Note: the PDK is modified. The flow below ran on IHP SG13G2 with a modified .lib file, in which the cells' delays, pin capacitances and power were randomly rescaled. The results are therefore not those of the original IHP SG13G2. The other PDK files (.lef, .gds, wire RC) are unchanged.

File: config.mk
export PLATFORM = ihp-sg13g2
export DESIGN_NAME = pc_fetch_ctrl
export DESIGN_NICKNAME = d
export VERILOG_FILES = /design/src/rtl/mips_pkg.sv /design/src/rtl/pc_target_calc.sv /design/src/rtl/pc_fetch_ctrl.sv
export SDC_FILE = /design/constraint.sdc
export NUM_CORES = 1
export LEC_CHECK = 0
export ABC_AREA = 1
export BUFFER_PORTS_ARGS = -buffer_cell sg13g2_buf_2
export CAP_MARGIN = 20
export CORE_MARGIN = 18
export CORE_UTILIZATION = 35
export CTS_BUF_LIST = sg13g2_buf_4 sg13g2_buf_8
export CTS_CLUSTER_SIZE = 7
export DETAILED_ROUTE_END_ITERATION = 8
export LIB_FILES = /design/modified/sg13g2_stdcell_typ_1p20V_25C.lib
export PLACE_DENSITY_LB_ADDON = 0.1
export SYNTH_ARGS = -nofsm -noshare
export SYNTH_HDL_FRONTEND = slang
export SYNTH_SLANG_ARGS = --single-unit
export TNS_END_PERCENT = 20
File: constraint.sdc
create_clock -name clk -period 6.4 [get_ports clk]
set_input_delay 0 -clock clk [delete_from_list [all_inputs] [get_ports clk]]
set_output_delay 0 -clock clk [all_outputs]
set_load 0.02 [all_outputs]
File: src/rtl/mips_pkg.sv
// Shared types and constants for the MIPS instruction-fetch front end.
package mips_pkg;

    localparam int unsigned INSTR_BYTES      = 4;
    localparam logic [31:0] DEFAULT_RESET_PC = 32'h0000_0000;

    // Fetch sequencer states
    typedef enum logic [1:0] {
        ST_IDLE = 2'd0,
        ST_REQ  = 2'd1,
        ST_WAIT = 2'd2,
        ST_HOLD = 2'd3
    } fetch_state_e;

    // Which source produced the next PC
    typedef enum logic [1:0] {
        SRC_SEQ = 2'd0,
        SRC_BR  = 2'd1,
        SRC_JMP = 2'd2,
        SRC_JR  = 2'd3
    } redir_src_e;

endpackage

File: src/rtl/pc_target_calc.sv
// Redirect target formation for the fetch unit.
// Computes branch / jump / register-jump targets, applies the fixed
// priority jr > jmp > br, and rejects misaligned JR targets.
// Ports:
//   i_redir_base_pc  PC of the branch/jump instruction
//   i_br_taken, i_br_offset_sh     branch request and pre-shifted offset
//   i_jmp_valid, i_jmp_target_sh   J/JAL request and shifted target
//   i_jr_valid, i_jr_target        JR/JALR request and register target
//   o_target_c       selected redirect target
//   o_src_c          selected source (SRC_SEQ when no redirect applies)
//   o_misalign_c     JR requested with a non word-aligned target
module pc_target_calc
    import mips_pkg::*;
#(
    parameter int unsigned JT_LEN = 28
) (
    input  logic [31:0]       i_redir_base_pc,
    input  logic              i_br_taken,
    input  logic [31:0]       i_br_offset_sh,
    input  logic              i_jmp_valid,
    input  logic [JT_LEN-1:0] i_jmp_target_sh,
    input  logic              i_jr_valid,
    input  logic [31:0]       i_jr_target,
    output logic [31:0]       o_target_c,
    output redir_src_e        o_src_c,
    output logic              o_misalign_c
);

    logic [31:0] w_seq_pc;

    assign w_seq_pc = i_redir_base_pc + 32'(INSTR_BYTES);

    // A misaligned JR suppresses every redirect source in that cycle
    always_comb begin
        o_target_c   = 32'h0;
        o_src_c      = SRC_SEQ;
        o_misalign_c = 1'b0;
        if (i_jr_valid) begin
            if (i_jr_target[1:0] != 2'b00) begin
                o_misalign_c = 1'b1;
            end else begin
                o_src_c    = SRC_JR;
                o_target_c = i_jr_target;
            end
        end else if (i_jmp_valid) begin
            o_src_c    = SRC_JMP;
            o_target_c = {w_seq_pc[31:JT_LEN], i_jmp_target_sh};
        end else if (i_br_taken) begin
            o_src_c    = SRC_BR;
            o_target_c = w_seq_pc + i_br_offset_sh;
        end
    end

endmodule

File: src/rtl/pc_fetch_ctrl.sv
// Program counter and single-outstanding instruction fetch sequencer.
// Issues one imem request at a time, buffers the returned word for
// decode behind a valid/ready handshake, and applies branch/jump/JR
// redirects, discarding any word fetched down the stale path.
// Ports:
//   clk, rst_n                     clock, async active-low reset
//   imem_req/addr/ready            fetch request channel
//   imem_rvalid/rdata              fetch response channel
//   instr_valid/instr/instr_pc/instr_ready   decode handshake
//   redir_base_pc, br_*, jmp_*, jr_*         redirect inputs
//   misalign_err                   one-cycle pulse on a rejected JR
module pc_fetch_ctrl
    import mips_pkg::*;
#(
    parameter logic [31:0] RESET_PC = DEFAULT_RESET_PC,
    parameter int unsigned JT_LEN   = 28
) (
    input  logic              clk,
    input  logic              rst_n,
    output logic              imem_req,
    output logic [31:0]       imem_addr,
    input  logic              imem_ready,
    input  logic              imem_rvalid,
    input  logic [31:0]       imem_rdata,
    output logic              instr_valid,
    output logic [31:0]       instr,
    output logic [31:0]       instr_pc,
    input  logic              instr_ready,
    input  logic [31:0]       redir_base_pc,
    input  logic              br_taken,
    input  logic [31:0]       br_offset_sh,
    input  logic              jmp_valid,
    input  logic [JT_LEN-1:0] jmp_target_sh,
    input  logic              jr_valid,
    input  logic [31:0]       jr_target,
    output logic              misalign_err
);

    localparam logic [31:0] PC_STEP = 32'(INSTR_BYTES);

    fetch_state_e r_state;
    logic [31:0]  r_pc;
    logic [31:0]  r_fetch_pc;
    logic         r_drop;

    logic [31:0]  w_target;
    redir_src_e   w_src;
    logic         w_misalign;
    logic         w_redir;
    logic [31:0]  w_next_pc;

    pc_target_calc #(
        .JT_LEN (JT_LEN)
    ) u_target_calc (
        .i_redir_base_pc (redir_base_pc),
        .i_br_taken      (br_taken),
        .i_br_offset_sh  (br_offset_sh),
        .i_jmp_valid     (jmp_valid),
        .i_jmp_target_sh (jmp_target_sh),
        .i_jr_valid      (jr_valid),
        .i_jr_target     (jr_target),
        .o_target_c      (w_target),
        .o_src_c         (w_src),
        .o_misalign_c    (w_misalign)
    );

    assign w_redir   = (w_src != SRC_SEQ);
    assign w_next_pc = w_redir ? w_target : r_pc;

    // Fetch FSM; r_drop marks the outstanding response as stale
    always_ff @(posedge clk or negedge rst_n) begin
        if (!rst_n) begin
            r_state      <= ST_IDLE;
            r_pc         <= RESET_PC;
            r_fetch_pc   <= 32'h0;
            r_drop       <= 1'b0;
            imem_req     <= 1'b0;
            imem_addr    <= RESET_PC;
            instr_valid  <= 1'b0;
            instr        <= 32'h0;
            instr_pc     <= 32'h0;
            misalign_err <= 1'b0;
        end else begin
            misalign_err <= w_misalign;
            case (r_state)
                ST_IDLE: begin
                    r_state   <= ST_REQ;
                    imem_req  <= 1'b1;
                    imem_addr <= w_next_pc;
                    r_pc      <= w_next_pc;
                end
                ST_REQ: begin
                    if (imem_ready) begin
                        r_state    <= ST_WAIT;
                        imem_req   <= 1'b0;
                        r_fetch_pc <= imem_addr;
                        if (w_redir) begin
                            r_pc   <= w_target;
                            r_drop <= 1'b1;
                        end else if (!r_drop) begin
                            r_pc <= r_pc + PC_STEP;
                        end
                    end else if (w_redir) begin
                        // Old address stays on the bus; its word will be dropped
                        r_pc   <= w_target;
                        r_drop <= 1'b1;
                    end
                end
                ST_WAIT: begin
                    if (imem_rvalid) begin
                        if (r_drop || w_redir) begin
                            r_drop    <= 1'b0;
                            r_state   <= ST_REQ;
                            imem_req  <= 1'b1;
                            imem_addr <= w_next_pc;
                            r_pc      <= w_next_pc;
                        end else begin
                            r_state     <= ST_HOLD;
                            instr       <= imem_rdata;
                            instr_pc    <= r_fetch_pc;
                            instr_valid <= 1'b1;
                        end
                    end else if (w_redir) begin
                        r_pc   <= w_target;
                        r_drop <= 1'b1;
                    end
                end
                ST_HOLD: begin
                    if (instr_ready || w_redir) begin
                        r_state     <= ST_REQ;
                        instr_valid <= 1'b0;
                        imem_req    <= 1'b1;
                        imem_addr   <= w_next_pc;
                        r_pc        <= w_next_pc;
                    end
                end
                default: r_state <= ST_IDLE;
            endcase
        end
    end

endmodule

File: ihp-sg13g2_excerpts/config.mk
# Excerpt of ihp-sg13g2/config.mk
# The design's config.mk overrides what is set with ?=.
export DONT_USE_CELLS += \
sg13g2_lgcp_1 \
sg13g2_sighold \
sg13g2_slgcp_1 \
sg13g2_dfrbp_2
export IO_PLACER_V ?= Metal2
export IO_PLACER_H ?= Metal3
export CORE_MARGIN ?= 17.5
export PLACE_DENSITY ?= 0.65
export MIN_ROUTING_LAYER    ?= Metal2
export MAX_ROUTING_LAYER    ?= Metal5
File: ihp-sg13g2_excerpts/tech.lef
# Excerpt of ihp-sg13g2/lef/sg13g2_tech.lef
LAYER Metal2
  TYPE ROUTING ;
  DIRECTION VERTICAL ;
  PITCH 0.48 ;
  WIDTH 0.20 ;
END Metal2
LAYER Metal3
  TYPE ROUTING ;
  DIRECTION HORIZONTAL ;
  PITCH 0.42 ;
  WIDTH 0.20 ;
END Metal3
LAYER Metal4
  TYPE ROUTING ;
  DIRECTION VERTICAL ;
  PITCH 0.48 ;
  WIDTH 0.20 ;
END Metal4
LAYER Metal5
  TYPE ROUTING ;
  DIRECTION HORIZONTAL ;
  PITCH 0.42 ;
  WIDTH 0.20 ;
END Metal5
# Excerpt of ihp-sg13g2/lef/sg13g2_stdcell.lef
SITE CoreSite
  CLASS CORE ;
  SIZE 0.48 BY 3.78 ;
END CoreSite
File: ihp-sg13g2_excerpts/setRC.tcl
# Excerpt of ihp-sg13g2/setRC.tcl
# kohm/um and pF/um, for estimates until the routed wires are extracted.
set_layer_rc -layer Metal2 -resistance 2.53519E-03 -capacitance 1.69121E-04
set_layer_rc -layer Metal3 -resistance 1.54329E-03 -capacitance 1.82832E-04
set_layer_rc -layer Metal4 -resistance 6.31424E-04 -capacitance 1.66454E-04
set_layer_rc -layer Metal5 -resistance 6.84051E-04 -capacitance 8.57431E-05
set_wire_rc -signal -resistance 2.07259E-03 -capacitance 1.73072E-04
set_wire_rc -clock -resistance 2.48603E-03 -capacitance 1.44812E-04
File: ihp-sg13g2_excerpts/modified/cells.lib
/* Modified .lib (not the original IHP SG13G2 values) */
/* An excerpt, not the whole library; the values are the modified ones that the flow read. It holds,
   for a selection of cell families, the type with the most total area after synthesis of the first
   run. Some cells of the worst setup path after layout of the first run are included. Some of that
   path's arcs have their delay table, with only the index points near the path's slews and loads.
   The other tables are samples, cut to their first index points. Other cells, attributes and tables
   are omitted. */
/* /design/modified/sg13g2_stdcell_typ_1p20V_25C.lib (modified) */
library (sg13g2_stdcell_typ_1p20V_25C) {
  delay_model : table_lookup;
  capacitive_load_unit (1,pf);
  leakage_power_unit : "1pW";
  time_unit : "1ns";
  voltage_unit : "1V";
  nom_voltage : 1.2;
  power_lut_template (POWER_7x7ds1) {
    variable_1 : input_transition_time;
    variable_2 : total_output_net_capacitance;
  }
  lu_table_template (TIMING_DELAY_7x7ds1) {
    variable_1 : input_net_transition;
    variable_2 : total_output_net_capacitance;
  }
  power_lut_template (passive_POWER_7x1ds1) {
    variable_1 : input_transition_time;
  }
  cell (sg13g2_a21oi_1) {
    area : 9.072;
    cell_leakage_power : 156.833;
    pin (Y) {
      direction : "output";
      function : "!((A1*A2)+B1)";
    }
    pin (A1) {
      direction : "input";
      capacitance : 0.00229058;
      rise_capacitance : 0.0022693;
      fall_capacitance : 0.00231186;
    }
    pin (A2) {
      direction : "input";
      capacitance : 0.00231761;
      rise_capacitance : 0.00235282;
      fall_capacitance : 0.0022824;
    }
    pin (B1) {
      direction : "input";
      capacitance : 0.0021875;
      rise_capacitance : 0.00224109;
      fall_capacitance : 0.00213392;
    }
  }
  cell (sg13g2_a21oi_2) {
    area : 14.5152;
    pin (Y) {
      direction : "output";
      function : "!((A1*A2)+B1)";
      timing () {
        related_pin : "A1";
        timing_sense : negative_unate;
        timing_type : combinational;
        cell_rise (TIMING_DELAY_7x7ds1) {
          index_1 ("0.0186, 0.0966, 0.174");
          index_2 ("0.001, 0.0468");
          values ( \
            "0.0367127, 0.153527", \
            "0.0578762, 0.181368", \
            "0.0690061, 0.204698" \
          );
        }
      }
    }
    pin (A1) {
      direction : "input";
      capacitance : 0.00441791;
      rise_capacitance : 0.00437616;
      fall_capacitance : 0.00445965;
    }
    pin (A2) {
      direction : "input";
      capacitance : 0.00462101;
      rise_capacitance : 0.00469023;
      fall_capacitance : 0.00455179;
    }
    pin (B1) {
      direction : "input";
      capacitance : 0.00428648;
      rise_capacitance : 0.00439405;
      fall_capacitance : 0.00417891;
    }
  }
  cell (sg13g2_and2_1) {
    area : 9.072;
    cell_leakage_power : 283.477;
    pin (X) {
      direction : "output";
      function : "(A*B)";
      timing () {
        related_pin : "B";
        timing_sense : positive_unate;
        timing_type : combinational;
        cell_fall (TIMING_DELAY_7x7ds1) {
          index_1 ("0.0186, 0.0966, 0.174");
          index_2 ("0.001, 0.0234");
          values ( \
            "0.058987, 0.113246", \
            "0.0934713, 0.148816", \
            "0.116028, 0.172667" \
          );
        }
      }
    }
    pin (A) {
      direction : "input";
      capacitance : 0.0022883;
      rise_capacitance : 0.00228993;
      fall_capacitance : 0.00228667;
    }
    pin (B) {
      direction : "input";
      capacitance : 0.00228251;
      rise_capacitance : 0.00233055;
      fall_capacitance : 0.00223447;
    }
  }
  cell (sg13g2_buf_1) {
    area : 7.2576;
    cell_leakage_power : 134.587;
    pin (X) {
      direction : "output";
      function : "A";
    }
    pin (A) {
      direction : "input";
      capacitance : 0.00176544;
      rise_capacitance : 0.00178833;
      fall_capacitance : 0.00174256;
    }
  }
  cell (sg13g2_buf_2) {
    area : 9.072;
    pin (X) {
      direction : "output";
      function : "A";
      timing () {
        related_pin : "A";
        timing_sense : positive_unate;
        timing_type : combinational;
        cell_rise (TIMING_DELAY_7x7ds1) {
          index_1 ("0.0186, 0.0966");
          index_2 ("0.001, 0.0468");
          values ( \
            "0.0420512, 0.0946515", \
            "0.0701313, 0.123542" \
          );
        }
      }
    }
    pin (A) {
      direction : "input";
      capacitance : 0.00204302;
      rise_capacitance : 0.00207714;
      fall_capacitance : 0.00200891;
    }
  }
  cell (sg13g2_dfrbpq_1) {
    area : 48.9888;
    cell_leakage_power : 556.462;
    pin (Q) {
      direction : "output";
      function : "IQ";
      timing () {
        related_pin : "CLK";
        timing_sense : non_unate;
        timing_type : rising_edge;
        cell_rise (TIMING_DELAY_7x7ds1) {
          index_1 ("0.0186, 0.0966");
          index_2 ("0.001, 0.0234");
          values ( \
            "0.126613, 0.17946", \
            "0.157045, 0.210359" \
          );
        }
      }
    }
    pin (CLK) {
      direction : "input";
      capacitance : 0.00274198;
      rise_capacitance : 0.00293966;
      fall_capacitance : 0.00251136;
      internal_power () {
        rise_power (passive_POWER_7x1ds1) {
          index_1 ("0.0186, 0.0966, 0.174");
          values ( \
            "0.00994212, 0.00959445, 0.00961821" \
          );
        }
      }
    }
    pin (D) {
      direction : "input";
      capacitance : 0.00140542;
      rise_capacitance : 0.00139543;
      fall_capacitance : 0.00141542;
    }
    pin (RESET_B) {
      direction : "input";
      capacitance : 0.00503579;
      rise_capacitance : 0.00504562;
      fall_capacitance : 0.0050276;
    }
    ff (IQ,IQN) {
      clear : "RESET_B'";
      clocked_on : "CLK";
      next_state : "D";
    }
  }
  cell (sg13g2_inv_1) {
    area : 5.4432;
    cell_leakage_power : 67.4134;
    pin (Y) {
      direction : "output";
      function : "!(A)";
      timing () {
        related_pin : "A";
        timing_sense : negative_unate;
        timing_type : combinational;
        cell_fall (TIMING_DELAY_7x7ds1) {
          index_1 ("0.0186, 0.0966");
          index_2 ("0.001, 0.0234");
          values ( \
            "0.0200826, 0.0728697", \
            "0.040081, 0.119028" \
          );
        }
      }
    }
    pin (A) {
      direction : "input";
      capacitance : 0.00301082;
      rise_capacitance : 0.00306516;
      fall_capacitance : 0.0029565;
    }
  }
  cell (sg13g2_mux2_1) {
    area : 18.144;
    cell_leakage_power : 539.482;
    pin (X) {
      direction : "output";
      function : "(!S*A0)+(S*A1)";
      timing () {
        related_pin : "A0";
        timing_sense : positive_unate;
        timing_type : combinational;
        cell_rise (TIMING_DELAY_7x7ds1) {
          index_1 ("0.0186, 0.0966, 0.174");
          index_2 ("0.001, 0.0234, 0.039");
          values ( \
            "0.0575442, 0.108982, 0.141314", \
            "0.0834113, 0.135091, 0.167494", \
            "0.101014, 0.153344, 0.185851" \
          );
        }
      }
      internal_power () {
        related_pin : "S";
        rise_power (POWER_7x7ds1) {
          index_1 ("0.0186, 0.0966");
          index_2 ("0.001, 0.0234");
          values ( \
            "0.00971214, 0.0101194", \
            "0.00961441, 0.010001" \
          );
        }
      }
    }
    pin (A0) {
      direction : "input";
      capacitance : 0.00272494;
      rise_capacitance : 0.00276655;
      fall_capacitance : 0.00268332;
    }
    pin (A1) {
      direction : "input";
      capacitance : 0.00282692;
      rise_capacitance : 0.00286836;
      fall_capacitance : 0.00278547;
    }
    pin (S) {
      direction : "input";
      capacitance : 0.0049493;
      rise_capacitance : 0.00499466;
      fall_capacitance : 0.00490395;
    }
  }
  cell (sg13g2_nand2_1) {
    area : 7.2576;
    cell_leakage_power : 119.431;
    pin (Y) {
      direction : "output";
      function : "!(A*B)";
      timing () {
        related_pin : "A";
        timing_sense : negative_unate;
        timing_type : combinational;
        cell_fall (TIMING_DELAY_7x7ds1) {
          index_1 ("0.0186, 0.0966");
          index_2 ("0.001, 0.0234");
          values ( \
            "0.023215, 0.0955893", \
            "0.040757, 0.127511" \
          );
        }
      }
      internal_power () {
        related_pin : "B";
        rise_power (POWER_7x7ds1) {
          index_1 ("0.0186, 0.0966, 0.174");
          index_2 ("0.001, 0.0234, 0.039");
          values ( \
            "0.00140025, 0.00150616, 0.00148844", \
            "0.00129074, 0.00140844, 0.00141217", \
            "0.00137425, 0.00136417, 0.00139081" \
          );
        }
      }
    }
    pin (A) {
      direction : "input";
      capacitance : 0.00317452;
      rise_capacitance : 0.0032204;
      fall_capacitance : 0.00312864;
    }
    pin (B) {
      direction : "input";
      capacitance : 0.00327593;
      rise_capacitance : 0.00340563;
      fall_capacitance : 0.00314622;
    }
  }
  cell (sg13g2_nor2_1) {
    area : 7.2576;
    cell_leakage_power : 94.5328;
    pin (Y) {
      direction : "output";
      function : "!(A+B)";
    }
    pin (A) {
      direction : "input";
      capacitance : 0.00319271;
      rise_capacitance : 0.00316279;
      fall_capacitance : 0.00322264;
    }
    pin (B) {
      direction : "input";
      capacitance : 0.00306501;
      rise_capacitance : 0.00314241;
      fall_capacitance : 0.00298761;
    }
  }
  cell (sg13g2_nor2_2) {
    area : 10.8864;
    pin (Y) {
      direction : "output";
      function : "!(A+B)";
      timing () {
        related_pin : "B";
        timing_sense : negative_unate;
        timing_type : combinational;
        cell_rise (TIMING_DELAY_7x7ds1) {
          index_1 ("0.0186, 0.0966, 0.174");
          index_2 ("0.001, 0.0234");
          values ( \
            "0.0378943, 0.121167", \
            "0.0629336, 0.162555", \
            "0.0758181, 0.197168" \
          );
        }
      }
    }
    pin (A) {
      direction : "input";
      capacitance : 0.00609349;
      rise_capacitance : 0.00604548;
      fall_capacitance : 0.00614149;
    }
    pin (B) {
      direction : "input";
      capacitance : 0.00588454;
      rise_capacitance : 0.00603868;
      fall_capacitance : 0.00573039;
    }
  }
  cell (sg13g2_o21ai_1) {
    area : 9.072;
    cell_leakage_power : 288.739;
    pin (Y) {
      direction : "output";
      function : "!((A1+A2)*B1)";
      timing () {
        related_pin : "A1";
        timing_sense : negative_unate;
        timing_type : combinational;
        cell_rise (TIMING_DELAY_7x7ds1) {
          index_1 ("0.0186, 0.0966, 0.174");
          index_2 ("0.001, 0.0234");
          values ( \
            "0.0715204, 0.239281", \
            "0.102023, 0.273954", \
            "0.121856, 0.303629" \
          );
        }
      }
    }
    pin (A1) {
      direction : "input";
      capacitance : 0.00259609;
      rise_capacitance : 0.00266742;
      fall_capacitance : 0.00252477;
    }
    pin (A2) {
      direction : "input";
      capacitance : 0.00257226;
      rise_capacitance : 0.00271621;
      fall_capacitance : 0.00242832;
    }
    pin (B1) {
      direction : "input";
      capacitance : 0.00247142;
      rise_capacitance : 0.00254071;
      fall_capacitance : 0.00240212;
    }
  }
  cell (sg13g2_or2_1) {
    area : 9.072;
    cell_leakage_power : 237.833;
    pin (X) {
      direction : "output";
      function : "(A+B)";
      timing () {
        related_pin : "B";
        timing_sense : positive_unate;
        timing_type : combinational;
        cell_fall (TIMING_DELAY_7x7ds1) {
          index_1 ("0.0186, 0.0966, 0.174");
          index_2 ("0.001, 0.0234, 0.039");
          values ( \
            "0.0782748, 0.137223, 0.169852", \
            "0.107359, 0.167095, 0.20002", \
            "0.127987, 0.189102, 0.222238" \
          );
        }
      }
    }
    pin (A) {
      direction : "input";
      capacitance : 0.00202437;
      rise_capacitance : 0.00201663;
      fall_capacitance : 0.00203212;
    }
    pin (B) {
      direction : "input";
      capacitance : 0.00188364;
      rise_capacitance : 0.00192615;
      fall_capacitance : 0.00184112;
    }
  }
  cell (sg13g2_xnor2_1) {
    area : 14.5152;
    cell_leakage_power : 297.994;
    pin (Y) {
      direction : "output";
      function : "!(A^B)";
      timing () {
        related_pin : "A";
        timing_sense : non_unate;
        timing_type : combinational;
        cell_rise (TIMING_DELAY_7x7ds1) {
          index_1 ("0.0186, 0.0966, 0.174");
          index_2 ("0.001, 0.0234, 0.039");
          values ( \
            "0.0777864, 0.266573, 0.395176", \
            "0.117171, 0.312574, 0.441697", \
            "0.141637, 0.352305, 0.482543" \
          );
        }
      }
    }
    pin (A) {
      direction : "input";
      capacitance : 0.00455365;
      rise_capacitance : 0.00458053;
      fall_capacitance : 0.00452677;
    }
    pin (B) {
      direction : "input";
      capacitance : 0.00412153;
      rise_capacitance : 0.00413878;
      fall_capacitance : 0.00410428;
    }
  }
}
(results with the modified .lib)
== Word-level counts from Yosys, hierarchy flattened ==
Cells that the tools add are included.

* Logic and storage cells: 78
* Bits in registers: 166

* Bitwise operators: 1
* Reduce and logical (&&, ||, !) cells: 16
* Equal/unequal tests: 10
* Add/subtract/negate cells: 3
* Multiplexer cells: 38

{| class="wikitable"
|+ Operators by type and width
! cell !! number
|-
| $mux 32 || 12
|-
| $pmux 32 s4 || 1
|-
| $pmux 32 s3 || 1
|-
| $add 32x3->32 const B || 2
|-
| $add 32x32->32 || 1
|-
| $mux 2 || 7
|-
| $mux 1 || 13
|-
| $reduce_and 4->1 || 3
|-
| $ne 2x2->1 const B || 5
|-
| $reduce_and 3->1 || 3
|-
| $pmux 2 s4 || 1
|-
| $reduce_bool 2->1 || 4
|-
| $eq 2x2->1 const B || 2
|-
| $ne 4x4->1 const B || 1
|-
| $pmux 1 s2 || 2
|-
| $pmux 1 s4 || 1
|-
| $reduce_and 2->1 || 2
|-
| $ne 3x3->1 const B || 1
|-
| $reduce_bool 3->1 || 1
|-
| $eq 2x1->1 const B || 1
|-
| $logic_not 2->1 || 1
|-
| $logic_or 1x1->1 || 2
|-
| $not 1->1 || 1
|}

== Longest topological paths before layout ==
Gate-level depths: netlist of the first run.

* Depth in word-level cells: 9
* Mapped depth: 39
* Mapped depth without buffers: 38

== Modules after synthesis ==
Synthesis of the first run repeated with hierarchy kept, for this count alone.

* Cells, all modules: 1324
* Area, all modules: 18258.1 um2

{| class="wikitable"
|+ Modules (own cells, without submodules)
! module !! times used !! cells an instance !! area each (um2) !! sequential area each (um2)
|-
| pc_fetch_ctrl || 1 || 822 || 14077.8 || 8132.1
|-
| pc_target_calc || 1 || 502 || 4180.3 || 0.0
|}

== Worst setup path after synthesis of the first run ==
Ideal clock, no wire load.

* Path type: input to register
* Start: input redir_base_pc[3]
* End: register imem_addr[30]
* Stages: 33
* Slack: 3.818 ns
* Setup time: 0.097 ns
* Required time: 6.303 ns
* Arrival: 2.485 ns
* Buffers on the path: 1
* Path through: buf_8 nand4_1 inv_2 nand2_2 inv_2 nand3_1 inv_2 nand3_1 nor2_2 nand3_1 nor2_2 nand3_1 nor2_2 nand2_2 inv_2 nand3_1 nor2_2 nand3_1 nor2_2 nand3_1 nor2_2 nand3_1 and2_1 or2_1 nand2_2 inv_1 nand2_2 nand2_1 nand2_1 nand3_1 nand2_1 nand2_2 a21oi_2

* Longest elaborated chain between the ends: 9
* Elaborated cells on any way between the ends: 10
* Those cells by class: add/sub: 2; mux: 8

{| class="wikitable"
|+ RTL lines
! what !! RTL line !! text
|-
| start, declared || pc_fetch_ctrl.sv:29 || <nowiki>input logic [31:0] redir_base_pc,</nowiki>
|-
| $add 32x3->32 * || pc_target_calc.sv:31 || <nowiki>assign w_seq_pc = i_redir_base_pc + 32'(INSTR_BYTES);</nowiki>
|-
| $add 32x32->32 || pc_target_calc.sv:50 || <nowiki>o_target_c = w_seq_pc + i_br_offset_sh;</nowiki>
|-
| $mux 32 || pc_target_calc.sv:48 || <nowiki>end else if (i_br_taken) begin</nowiki>
|-
| $mux 32 * || pc_target_calc.sv:45 || <nowiki>end else if (i_jmp_valid) begin</nowiki>
|-
| $mux 32 * || pc_target_calc.sv:38 || <nowiki>if (i_jr_valid) begin</nowiki>
|-
| $mux 32 * || - ||
|-
| $mux 32 || pc_fetch_ctrl.sv:111 || <nowiki>if (r_drop || w_redir) begin</nowiki>
|-
| $mux 32 || pc_fetch_ctrl.sv:110 || <nowiki>if (imem_rvalid) begin</nowiki>
|-
| $pmux 32 s3 * || pc_fetch_ctrl.sv:85 || <nowiki>case (r_state)</nowiki>
|-
| end signal, assigned || pc_fetch_ctrl.sv:89 || <nowiki>imem_addr <= w_next_pc;</nowiki>
|-
| end signal, assigned || pc_fetch_ctrl.sv:115 || <nowiki>imem_addr <= w_next_pc;</nowiki>
|-
| end signal, assigned || pc_fetch_ctrl.sv:133 || <nowiki>imem_addr <= w_next_pc;</nowiki>
|-
| end, declared || pc_fetch_ctrl.sv:21 || <nowiki>output logic [31:0] imem_addr,</nowiki>
|}

Every way passes the cells marked *; elsewhere a longest branch is shown, timed or not. The select of a mux whose other input is x is not followed.
A chain may end at the register's enable or synchronous reset.

== Worst setup path in the final report of the first run ==
* Start: input redir_base_pc[3]
* End: register r_pc[30]

* Longest elaborated chain between the ends: 9
* Elaborated cells on any way between the ends: 12
* Those cells by class: add/sub: 2; mux: 10

{| class="wikitable"
|+ RTL lines
! what !! RTL line !! text
|-
| $add 32x3->32 * || pc_target_calc.sv:31 ||
|-
| $add 32x32->32 || pc_target_calc.sv:50 ||
|-
| $mux 32 || pc_target_calc.sv:48 ||
|-
| $mux 32 * || pc_target_calc.sv:45 ||
|-
| $mux 32 * || pc_target_calc.sv:38 ||
|-
| $mux 32 || pc_fetch_ctrl.sv:103, pc_fetch_ctrl.sv:123 ||
|-
| $mux 32 || pc_fetch_ctrl.sv:111 ||
|-
| $mux 32 || pc_fetch_ctrl.sv:110 ||
|-
| $pmux 32 s4 * || pc_fetch_ctrl.sv:85 ||
|-
| end signal, assigned || pc_fetch_ctrl.sv:90 || <nowiki>r_pc <= w_next_pc;</nowiki>
|-
| end signal, assigned || pc_fetch_ctrl.sv:105 || <nowiki>r_pc <= w_target;</nowiki>
|-
| end signal, assigned || pc_fetch_ctrl.sv:124 || <nowiki>r_pc <= w_target;</nowiki>
|-
| end, declared || pc_fetch_ctrl.sv:42 || <nowiki>logic [31:0] r_pc;</nowiki>
|}

Marked as above.

== The excerpt's cells in the synthesized netlist of the first run ==
{| class="wikitable"
|+ Instances and area
! library cell !! number !! area of all instances (um2)
|-
| dfrbpq_1 || 166 || 8132.1
|-
| nand2_1 || 223 || 1618.4
|-
| mux2_1 || 64 || 1161.2
|-
| a21oi_1 || 111 || 1007.0
|-
| inv_1 || 179 || 974.3
|-
| o21ai_1 || 84 || 762.0
|-
| buf_1 || 56 || 406.4
|-
| nor2_1 || 46 || 333.8
|-
| and2_1 || 11 || 99.8
|-
| nor2_2 || 8 || 87.1
|-
| or2_1 || 9 || 81.6
|-
| a21oi_2 || 4 || 58.1
|-
| xnor2_1 || 4 || 58.1
|-
| buf_2 || 1 || 9.1
|-
| other types (14) || 268 || 2805.1
|-
| all cells || 1234 || 17594.2
|}

== Cell delays on the worst setup path of the routed design of the first run ==
With extracted wires. A load is pins plus wire; the timer also models wire resistance, so a delay can differ from the table's value at that load.

* Path type: input to register
* Input arrival: 0.0000 ns

{| class="wikitable"
|+ Arcs
! library cell !! pins !! edge in and out !! input wire delay (ns) !! input transition (ns) !! fanout !! load (pF) !! arc delay (ns)
|-
| buf_2 || A->X || rise->rise || 0.0000 || 0.0001 || 5 || 0.0214 || 0.0586
|-
| nand4_1 || B->Y || rise->fall || 0.0002 || 0.0395 || 4 || 0.0204 || 0.1799
|-
| inv_2 || A->Y || fall->rise || 0.0002 || 0.1920 || 1 || 0.0068 || 0.0587
|-
| nand2_2 || A->Y || rise->fall || 0.0000 || 0.0485 || 2 || 0.0120 || 0.0476
|-
| inv_2 || A->Y || fall->rise || 0.0001 || 0.0390 || 2 || 0.0076 || 0.0329
|-
| nand3_1 || A->Y || rise->fall || 0.0000 || 0.0261 || 4 || 0.0170 || 0.1109
|-
| inv_2 || A->Y || fall->rise || 0.0002 || 0.1215 || 2 || 0.0088 || 0.0539
|-
| nand3_1 || A->Y || rise->fall || 0.0000 || 0.0422 || 5 || 0.0205 || 0.1333
|-
| nor2_2 || B->Y || fall->rise || 0.0001 || 0.1441 || 2 || 0.0069 || 0.1005
|-
| nand3_1 || A->Y || rise->fall || 0.0000 || 0.0801 || 4 || 0.0203 || 0.1454
|-
| nor2_2 || B->Y || fall->rise || 0.0003 || 0.1454 || 4 || 0.0159 || 0.1462
|-
| nand3_1 || A->Y || rise->fall || 0.0001 || 0.1223 || 2 || 0.0123 || 0.1174
|-
| [... 9 more ...] || - || - || - || - || - || - || -
|-
| nand3_1 || A->Y || rise->fall || 0.0001 || 0.1062 || 5 || 0.0162 || 0.1331
|-
| and2_1 || B->X || fall->fall || 0.0001 || 0.1231 || 3 || 0.0139 || 0.1332
|-
| or2_1 || B->X || fall->fall || 0.0002 || 0.0518 || 1 || 0.0064 || 0.1049
|-
| nand2_2 || A->Y || fall->rise || 0.0000 || 0.0336 || 3 || 0.0146 || 0.0346
|-
| inv_1 || A->Y || rise->fall || 0.0001 || 0.0370 || 1 || 0.0069 || 0.0404
|-
| nand2_2 || B->Y || fall->rise || 0.0001 || 0.0303 || 3 || 0.0117 || 0.0340
|-
| nand2_1 || A->Y || rise->fall || 0.0000 || 0.0310 || 1 || 0.0051 || 0.0398
|-
| nand2_1 || A->Y || fall->rise || 0.0001 || 0.0324 || 1 || 0.0042 || 0.0277
|-
| nand3_1 || A->Y || rise->fall || 0.0000 || 0.0230 || 1 || 0.0040 || 0.0489
|-
| nand2_1 || A->Y || fall->rise || 0.0000 || 0.0497 || 1 || 0.0068 || 0.0386
|-
| nand2_2 || A->Y || rise->fall || 0.0000 || 0.0347 || 2 || 0.0115 || 0.0431
|-
| a21oi_2 || A1->Y || fall->rise || 0.0001 || 0.0374 || 1 || 0.0028 || 0.0465
|}

* Arrival: 2.9206 ns
* Required time: 6.5044 ns
* Slack: 3.5838 ns

(results with the modified .lib)
==> results of run 1 <==
report_power, final:
| group | internal (uW) | switching, uW |
|---|---|---|
| Sequential | 1840 | 149 |
| Combinational | 439 | 659 |
| Clock | 631 | 285 |
sequential cells by signal (all words and copies together), names as in the netlist:
register	cells
instr_pc	32
instr_valid	1
r_state	2
misalign_err	1
r_pc	32
r_drop	1
imem_req	1
instr	32
r_fetch_pc	32
imem_addr	32
timing repair:
| action | CTS | global route |
|---|---|---|
| endpoints found under the hold margin | 33 | 0 |
| setup endpoints to repair | 0 | 0 |
| hold buffers | 33 | 0 |
| resized for setup | 0 | 0 |
worst max path at each step:
stage          cells after the start             to  slack, ps        startpoint
6_report                          33       r_pc[30]       3580  redir_base_pc[3]
5_1_grt                           32       r_pc[31]       3130  redir_base_pc[2]
4_1_cts                           33  imem_addr[31]       3600  redir_base_pc[3]
3_5_place_dp                      33       r_pc[30]       3370  redir_base_pc[3]
3_3_place_gp                      33       r_pc[31]       3460  redir_base_pc[3]
2_1_floorplan                     33  imem_addr[30]       3820  redir_base_pc[3]
layer usage:
metal / vias up / global-route usage [%]
Metal1: 4989 / -
Metal2: 4042 / 17.55
Metal3: 96 / 14.68
Metal4: 0 / 0
Metal5: - / 0
through the flow:
step / setup WS (ps) / utilization (%) / instance area (um2)
2_1_floorplan: 3818 / - / 17600
3_3_place_gp: 3461 / 40.54 / 20220
3_5_place_dp: 3374 / 40.54 / 20220
4_1_cts: 3600 / 44.11 / 22000
5_1_grt: 3128 / 44.11 / 22000
6_report: 3584 / 44.11 / 22000
cell families after synthesis:
kind of cell | count (synthesis) | synth area share [%]
flip-flops | 166 | 46.22
AND/OR/NAND/NOR | 467 | 21.99
AO/OA/AOI/OAI | 291 | 16.53
buffers and inverters | 242 | 8.332
multiplexers | 64 | 6.600
XOR/XNOR | 4 | 0.3300
worst max-delay path: cells and delay by family:
kind,cells,cell delay (ps)
buffers and inverters,6,280
AND/OR/NAND/NOR,26,2580
AO/OA/AOI/OAI,1,50
cell usage in the layout (no fill, tap or decap), types with 2 or more instances in the layout:
cell,synthesis,final
nand3b_1,15,15
a21oi_2,4,4
nand2b_1,36,36
buf_2,1,262
and2_1,11,11
nor3_1,2,2
inv_2,4,4
nand3_1,87,87
a21oi_1,111,111
nor2_1,46,46
mux2_1,64,64
nand2_2,13,13
xnor2_1,4,4
a22oi_1,48,48
o21ai_1,84,84
a21o_1,43,43
nor2_2,8,8
dfrbpq_1,166,166
buf_1,56,98
nor2b_1,3,3
nor4_1,5,5
dlygate4sd3_1,0,33
buf_8,2,49
nand2_1,223,223
inv_1,179,179
nand4_1,8,8
or2_1,9,9
buf_4,0,6
final cells by class:
class / instances / share of cell area [%]
multi-input cells: 826 / 36.35
repair buffers: 393 / 16.48
flip-flops and latches: 166 / 36.96
clock buffers: 55 / 5.649
inverters: 183 / 4.560
==> metrics.csv, run 1 <==
metric,value,unit
Metal2 wire length,19.89,mm
Post-CTS Setup Inserts,0,
most frequent cell after synthesis,nand2_1,
period utilisation layout,44.00,%
post-synth top area cell,dfrbpq_1,
Crit. End Element,flip-flop,
CP most frequent cell,nand3_1,
Synth Cell Area,17600,um2
hold wc startpoint,imem_rvalid,
"Largest stage delay, worst path",180,ps
IO Port Bufs,262,
clock latency at the later pin of the worst-skew pair,200,ps
failing checks,fanout limit,
hold path endpoint,r_state[0],
Leak,2.843,uW
"Primary FF master, synth",dfrbpq_1,
Startpoint Class,input port,
final hold violations,0,
Worst-path clk slew,20,ps
Placed Cells,1535,
diode count,0,
DRC,0,
Reg2Reg Depth,27,
endpoints failing setup,0,
die height,260.2,um
total core area,49890,um2
synthesized flop and latch total,166,
CP Data Arrival Time,2920,ps
GR Overflow Total,0,
crit path max fanout,5,
critical path class,in2reg,
pin count of the biggest net entering global routing,17,
Slew HR,84.91,%
Metal4 wire len,564,um
I/O pin count,263,
Hold Slack,26.97,ps
total CTS buffers,49,
Fill cells,3120,
Final TNS setup,0,ps
H-tree depth,5,
share of layout cells above drive strength 1,21.32,%
CTS Root Buffer Type,buf_8,
footprint of the multi-input gates,7998,um2
fin. max-slew vios,0,
gr usage total,8.002,%
Post-DP HPWL,34.56,mm
vias,9127,
Syn Nets,1398,
worst r2r src,r_state[1],
required time of the critical path,6500,ps
Avg Inst Size Synth,14.26,um2
number of max-cap violations,0,
RePlAce Congestion,0.5706,
FF/Latch Area,8132,um2
drt pass-1 iters,4,
vias in the first global route,9720,
first-pass GRT wire length,63.59,mm
Vias per Instance,5.624,
initial antenna violation count,0,
Commonest cells post-synth,"nand2_1 (223), inv_1 (179), dfrbpq_1 (166)",
CP max-delay cell,nand4_1,
Synth area leaders,"dfrbpq_1 (46%), nand2_1 (9.2%), mux2_1 (6.6%), a21oi_1 (5.7%), inv_1 (5.5%)",
Ys Warns,1,
Worst Hold Depth,4,
buffer depth of the longest clock path,3,
Area Overhead vs Synth,25.05,%
max frequency,0.3551,GHz
routed wl Metal3,21.18,mm
NumNets Final,1783,
HP Class,in2reg,
Final min period,2816,ps
peak supply drop,4.549,mV
Die X-Extent,260.2,um
row count,59,
Highest Signal Layer,Metal4,
Synth top area share,46.22,%
status,"finished, violations left",
DIE AREA,67710,um2
RSZ-0062 raised after global routing,no,
R2R Path End,r_pc[30],
CTS tree,built,
sequential area share after synthesis,46.22,%
Worst-Margin Slew,378.4,ps
Wirelength per Cell,25.65,um
post-route ant nets,0,
final cell count without fillers,1623,
Sink Count,166,
skew final,4.724,ps
# Taps,0,
Total Wirelength,41.63,mm
cells after synthesis,1234,
Unique masters post-synth,28,
Power Density,181.8,nW/um2
max-fanout violation count,1,
initial core utilization,35.27,%
DR iter-0 viols,480,
R2R Setup Slk,3610,ps
Pwr Total,4001,uW
Power figures use the tool's default switching activity.
==> run 2, diff against run 1 <==
clock period = 2.64 ns   (was 6.4 ns; I/O delays follow)
(results with the modified .lib)
==> metrics.csv, run 2 (same netlist as run 1, synthesis figures left out) <==
metric,value,unit
DIE AREA,67710,um2
initial core utilization,35.27,%
routed wl Metal3,21.46,mm
NumNets Final,1805,
Fill cells,3135,
row count,59,
Worst-path clk slew,20,ps
CP most frequent cell,nand3_1,
HP Class,in2reg,
I/O pin count,263,
"commonest cells after routing, fill and taps aside","buf_2 (259), nand2_1 (219), inv_1 (178), dfrbpq_1 (166), buf_1 (119)",
# Taps,0,
CP Data Arrival Time,2510,ps
crit path max fanout,5,
CTS Root Buffer Type,buf_8,
Clk network pwr share,22.8,%
failing checks,fanout limit,
Setup WS post-layout,237.4,ps
pre-CTS WS,7.568,ps
Metal2 wire length,20.28,mm
Metal4 wire len,523,um
Leak,2.811,uW
first-pass GRT wire length,63.77,mm
fin util,44.77,%
Crit. End Element,flip-flop,
diode count,0,
Pwr Total,9721,uW
status,"finished, violations left",
Hold Slack,36.02,ps
DR iter-0 viols,342,
die height,260.2,um
max-fanout violation count,1,
max frequency,0.4162,GHz
GR Overflow Total,0,
initial antenna violation count,0,
Total Wirelength,42.27,mm
gr usage total,8.046,%
H-tree depth,5,
final hold violations,0,
CP max-delay cell,nand4_1,
number of max-cap violations,0,
vias,9126,
skew final,4.600,ps
critical path class,in2reg,
Final min period,2403,ps
sw frac,27.35,%
period utilisation layout,91.01,%
P_sw,2659,uW
post-route ant nets,0,
Seq pwr share,49.5,%
Power Density,435.2,nW/um2
Area Overhead vs Synth,26.93,%
Slew HR,88.92,%
total core area,49890,um2
RePlAce Congestion,0.5728,
Post-DP HPWL,34.71,mm
CTS tree,built,
Internal,7059,uW
Die X-Extent,260.2,um
Wirelength per Cell,25.69,um
vias in the first global route,9595,
pin count of the biggest net entering global routing,17,
required time of the critical path,2740,ps
Vias per Instance,5.548,
peak supply drop,4.397,mV
Worst-Margin Slew,277.8,ps
DRC,0,
endpoints failing setup,0,
buffer depth of the longest clock path,3,
drt pass-1 iters,4,
clock latency at the later pin of the worst-skew pair,200,ps
share of layout cells above drive strength 1,21.70,%
Comb power frac,27.7,%
RSZ-0062 raised after global routing,yes,
"commonest non-fill, non-tap cell in the layout",buf_2,
"CP delay by family, top",simple AND/OR/NAND/NOR gates,
fin. max-slew vios,0,
Final TNS setup,0,ps
Startpoint Class,input port,
WP buf/inv,6,
IO Port Bufs,262,
"Largest stage delay, worst path",130,ps
total CTS buffers,49,
Sink Count,166,
[run 2: tightest hold or removal path: stages]
cell	delay, ps
buf_2	50
nand2b_1	100
nand2_1	40
inv_1	20
[run 2: area by class of cell]
type | count | area, um2 | share of cell area [%]
clock buffers | 55 | 1243 | 5.565
repair buffers | 415 | 3912 | 17.51
flip-flops and latches | 166 | 8132 | 36.41
inverters | 183 | 1005 | 4.500
multi-input cells | 826 | 8043 | 36.01
[run 2: routing by layer]
| layer | vias to the layer above | global-route usage, % | share of wire (%) |
|---|---|---|---|
| Metal1 | 5025 | - | - |
| Metal2 | 4011 | 17.74 | 48 |
| Metal3 | 90 | 14.70 | 51 |
| Metal4 | 0 | 0 | 1.2 |
| Metal5 | - | 0 | 0 |
[run 2: per-stage QoR]
| stage | std cells | area [um2] |
|---|---|---|
| after global routing | 1645 | 22340 |
| final | 1645 | 22340 |
| after global placement | 1545 | 20290 |
| after CTS | 1633 | 22080 |
| after detailed placement | 1545 | 20290 |
| after floorplan | 1234 | 17600 |
[run 2: power groups by stage]
stage	clock network (uW)	registers, uW	logic, uW
2_1_floorplan	0	5120	1210
3_3_place_gp	0	4830	2680
3_5_place_dp	0	4850	2680
4_1_cts	2250	4830	2720
5_1_grt	2370	4910	3050
6_report	2210	4810	2690
[run 2: worst paths after layout]
check	from	to	slack [ps]	cells past startpoint
worst max-delay path	redir_base_pc[5]	r_pc[30]	240	33
worst min-delay path	imem_rvalid	r_state[0]	40	4
worst max register to register	r_pc[11]	r_pc[30]	340	25
worst min register to register	r_fetch_pc[23]	r_fetch_pc[23]	230	2
max in group asynchronous	rst_n	instr[24]	1630	7
min in group asynchronous	rst_n	misalign_err	240	2
[run 2: timing repair]
| action | 4_1_cts | 5_1_grt |
|---|---|---|
| hold buffers | 33 | 0 |
| endpoints found under the setup margin | 0 | 6 |
| resized for setup | 0 | 18 |
| setup buffers | 0 | 12 |
| endpoints found under the hold margin | 37 | 0 |
==> run 3, diff against run 2 <==
ABC_AREA = not set   (was 1)
(results with the modified .lib)
==> metrics.csv, run 3 <==
metric,value,unit
status,"finished, violations left",
failing checks,fanout limit,
placed instance area,23200,um2
Post-CTS Setup Inserts,0,
DRC,0,
critical path class,in2reg,
CP Launch Point,redir_base_pc[4],
drt pass-1 iters,6,
"commonest cells after routing, fill and taps aside","buf_2 (265), dfrbpq_1 (166), o21ai_1 (165), buf_1 (160), a21oi_1 (118)",
sequential area share after synthesis,38.87,%
Commonest cells post-synth,"dfrbpq_1 (166), o21ai_1 (165), buf_1 (142)",
Unique masters post-synth,34,
Clk network pwr share,23.4,%
HP Class,in2reg,
Comb power frac,26.9,%
Avg Inst Size Synth,14.63,um2
final hold violations,0,
Synth area leaders,"dfrbpq_1 (39%), mux2_1 (8.9%), o21ai_1 (7.2%), a21oi_1 (5.1%), buf_1 (4.9%)",
post-route ant nets,0,
Die X-Extent,280.5,um
"commonest non-fill, non-tap cell in the layout",buf_2,
hold wc startpoint,jr_target[12],
share of layout cells above drive strength 1,18.32,%
pre-CTS WS,72.77,ps
max-fanout violation count,1,
peak supply drop,6.748,mV
period utilisation layout,89.95,%
die height,280.5,um
required time of the critical path,2750,ps
CTS tree,built,
DR iter-0 viols,688,
Internal,7021,uW
gr usage total,9.006,%
IO Port Bufs,262,
diode count,0,
H-tree depth,5,
most frequent cell after synthesis,dfrbpq_1,
Setup WS post-layout,265.3,ps
CP Data Arrival Time,2480,ps
Synth Cell Area,20920,um2
total CTS buffers,49,
crit path max fanout,7,
fin. max-slew vios,0,
Pwr Total,9528,uW
NumNets Final,1945,
vias,11360,
max frequency,0.4211,GHz
total core area,58990,um2
"Primary FF master, synth",dfrbpq_1,
RePlAce Congestion,0.5499,
Startpoint Class,input port,
Seq pwr share,49.8,%
RSZ-0062 raised after global routing,no,
cells after synthesis,1430,
Worst-Margin Slew,449.6,ps
Crit. End Element,flip-flop,
Final TNS setup,0,ps
DIE AREA,78670,um2
# Taps,0,
buffer depth of the longest clock path,3,
number of max-cap violations,0,
pin count of the biggest net entering global routing,17,
row count,64,
Power Density,380.1,nW/um2
Area Overhead vs Synth,19.82,%
clock latency at the later pin of the worst-skew pair,210,ps
skew final,5.787,ps
Synth top area share,38.87,%
initial core utilization,35.47,%
first-pass GRT wire length,81.66,mm
GR Overflow Total,0,
synthesized flop and latch total,166,
Final min period,2375,ps
worst r2r src,r_state[1],
initial antenna violation count,0,
CTS Root Buffer Type,buf_8,
Final Cell Area,25070,um2
Ys Warns,1,
endpoints failing setup,0,
Total Wirelength,54.99,mm
Post-DP HPWL,45.56,mm
post-synth top area cell,dfrbpq_1,
Sink Count,166,
vias in the first global route,11690,
Wirelength per Cell,30.81,um
Placed Cells,1692,
Slew HR,82.07,%
final cell count without fillers,1785,
sw frac,26.28,%
P_sw,2504,uW
I/O pin count,263,
Leak,3.466,uW
Syn Nets,1594,
Vias per Instance,6.363,
Worst-path clk slew,20,ps
## run 3: layout make-up
class	instances	area [um2]
Clock buffer	55	1243
Fill cell	3740	33920
Inverter	55	299.4
Multi-Input combinational cell	1046	11210
Sequential cell	166	8132
Timing Repair Buffer	463	4186
## run 3: path summary, 6_finish.rpt
check,end,slack (ps),depth (start not counted)
worst max-delay path,imem_addr[30],270,16
worst min-delay path,r_pc[12],30,3
worst max register to register,r_pc[30],310,15
worst min register to register,imem_req,220,2
max in group asynchronous,r_fetch_pc[7],1610,7
min in group asynchronous,instr[26],240,2
## run 3: routing by layer
layer	vias up	track usage [%]	wire length (um)
Metal1	5873	-	-
Metal2	5296	21.32	27570
Metal3	189	14.82	25410
Metal4	0	0.5592	2006
Metal5	-	0	0
## run 3: cell families (layout without fill, tap and decap cells)
| family | Yosys count | count (layout) | share of synthesized area (%) |
|---|---|---|---|
| simple gates | 479 | 479 | 20.64 |
| buf+inv | 218 | 573 | 7.563 |
| mux | 104 | 104 | 9.115 |
| flops | 166 | 166 | 38.87 |
| compound gates | 387 | 387 | 18.53 |
| xor+xnor | 76 | 76 | 5.273 |
## run 3: power by group through the flow
stage / Clock (uW) / Combinational [uW] / Sequential (uW)
after floorplan: 0 / 1290 / 4950
after global placement: 0 / 2550 / 4760
after detailed placement: 0 / 2550 / 4770
after CTS: 2250 / 2600 / 4760
after global routing: 2370 / 2840 / 4850
final: 2230 / 2560 / 4740
## run 3: metrics by stage
| stage | util (%) | hold WS, ps |
|---|---|---|
| 3_3_place_gp | 39.34 | 144.9 |
| 5_1_grt | 42.50 | 26.20 |
| 4_1_cts | 42.50 | 5.704 |
| 3_5_place_dp | 39.34 | 144.6 |
| 6_report | 42.50 | 27.95 |
| 2_1_floorplan | - | 78.58 |
## run 3: worst max-delay path: stages
cell	delay (ps)
buf_2	70
nand3_1	180
nor2_1	260
xnor2_1	250
a21oi_1	110
a221oi_1	110
o21ai_1	140
a221oi_1	240
o21ai_1	160
a221oi_1	160
and3_1	210
a21oi_1	60
nor4_2	210
mux2_1	160
a21oi_1	120
a21oi_1	50
## run 3: repair_timing
| item | CTS | global route |
|---|---|---|
| hold buffers | 38 | 0 |
| gates resized for setup | 0 | 0 |
| endpoints found under the hold margin | 45 | 0 |
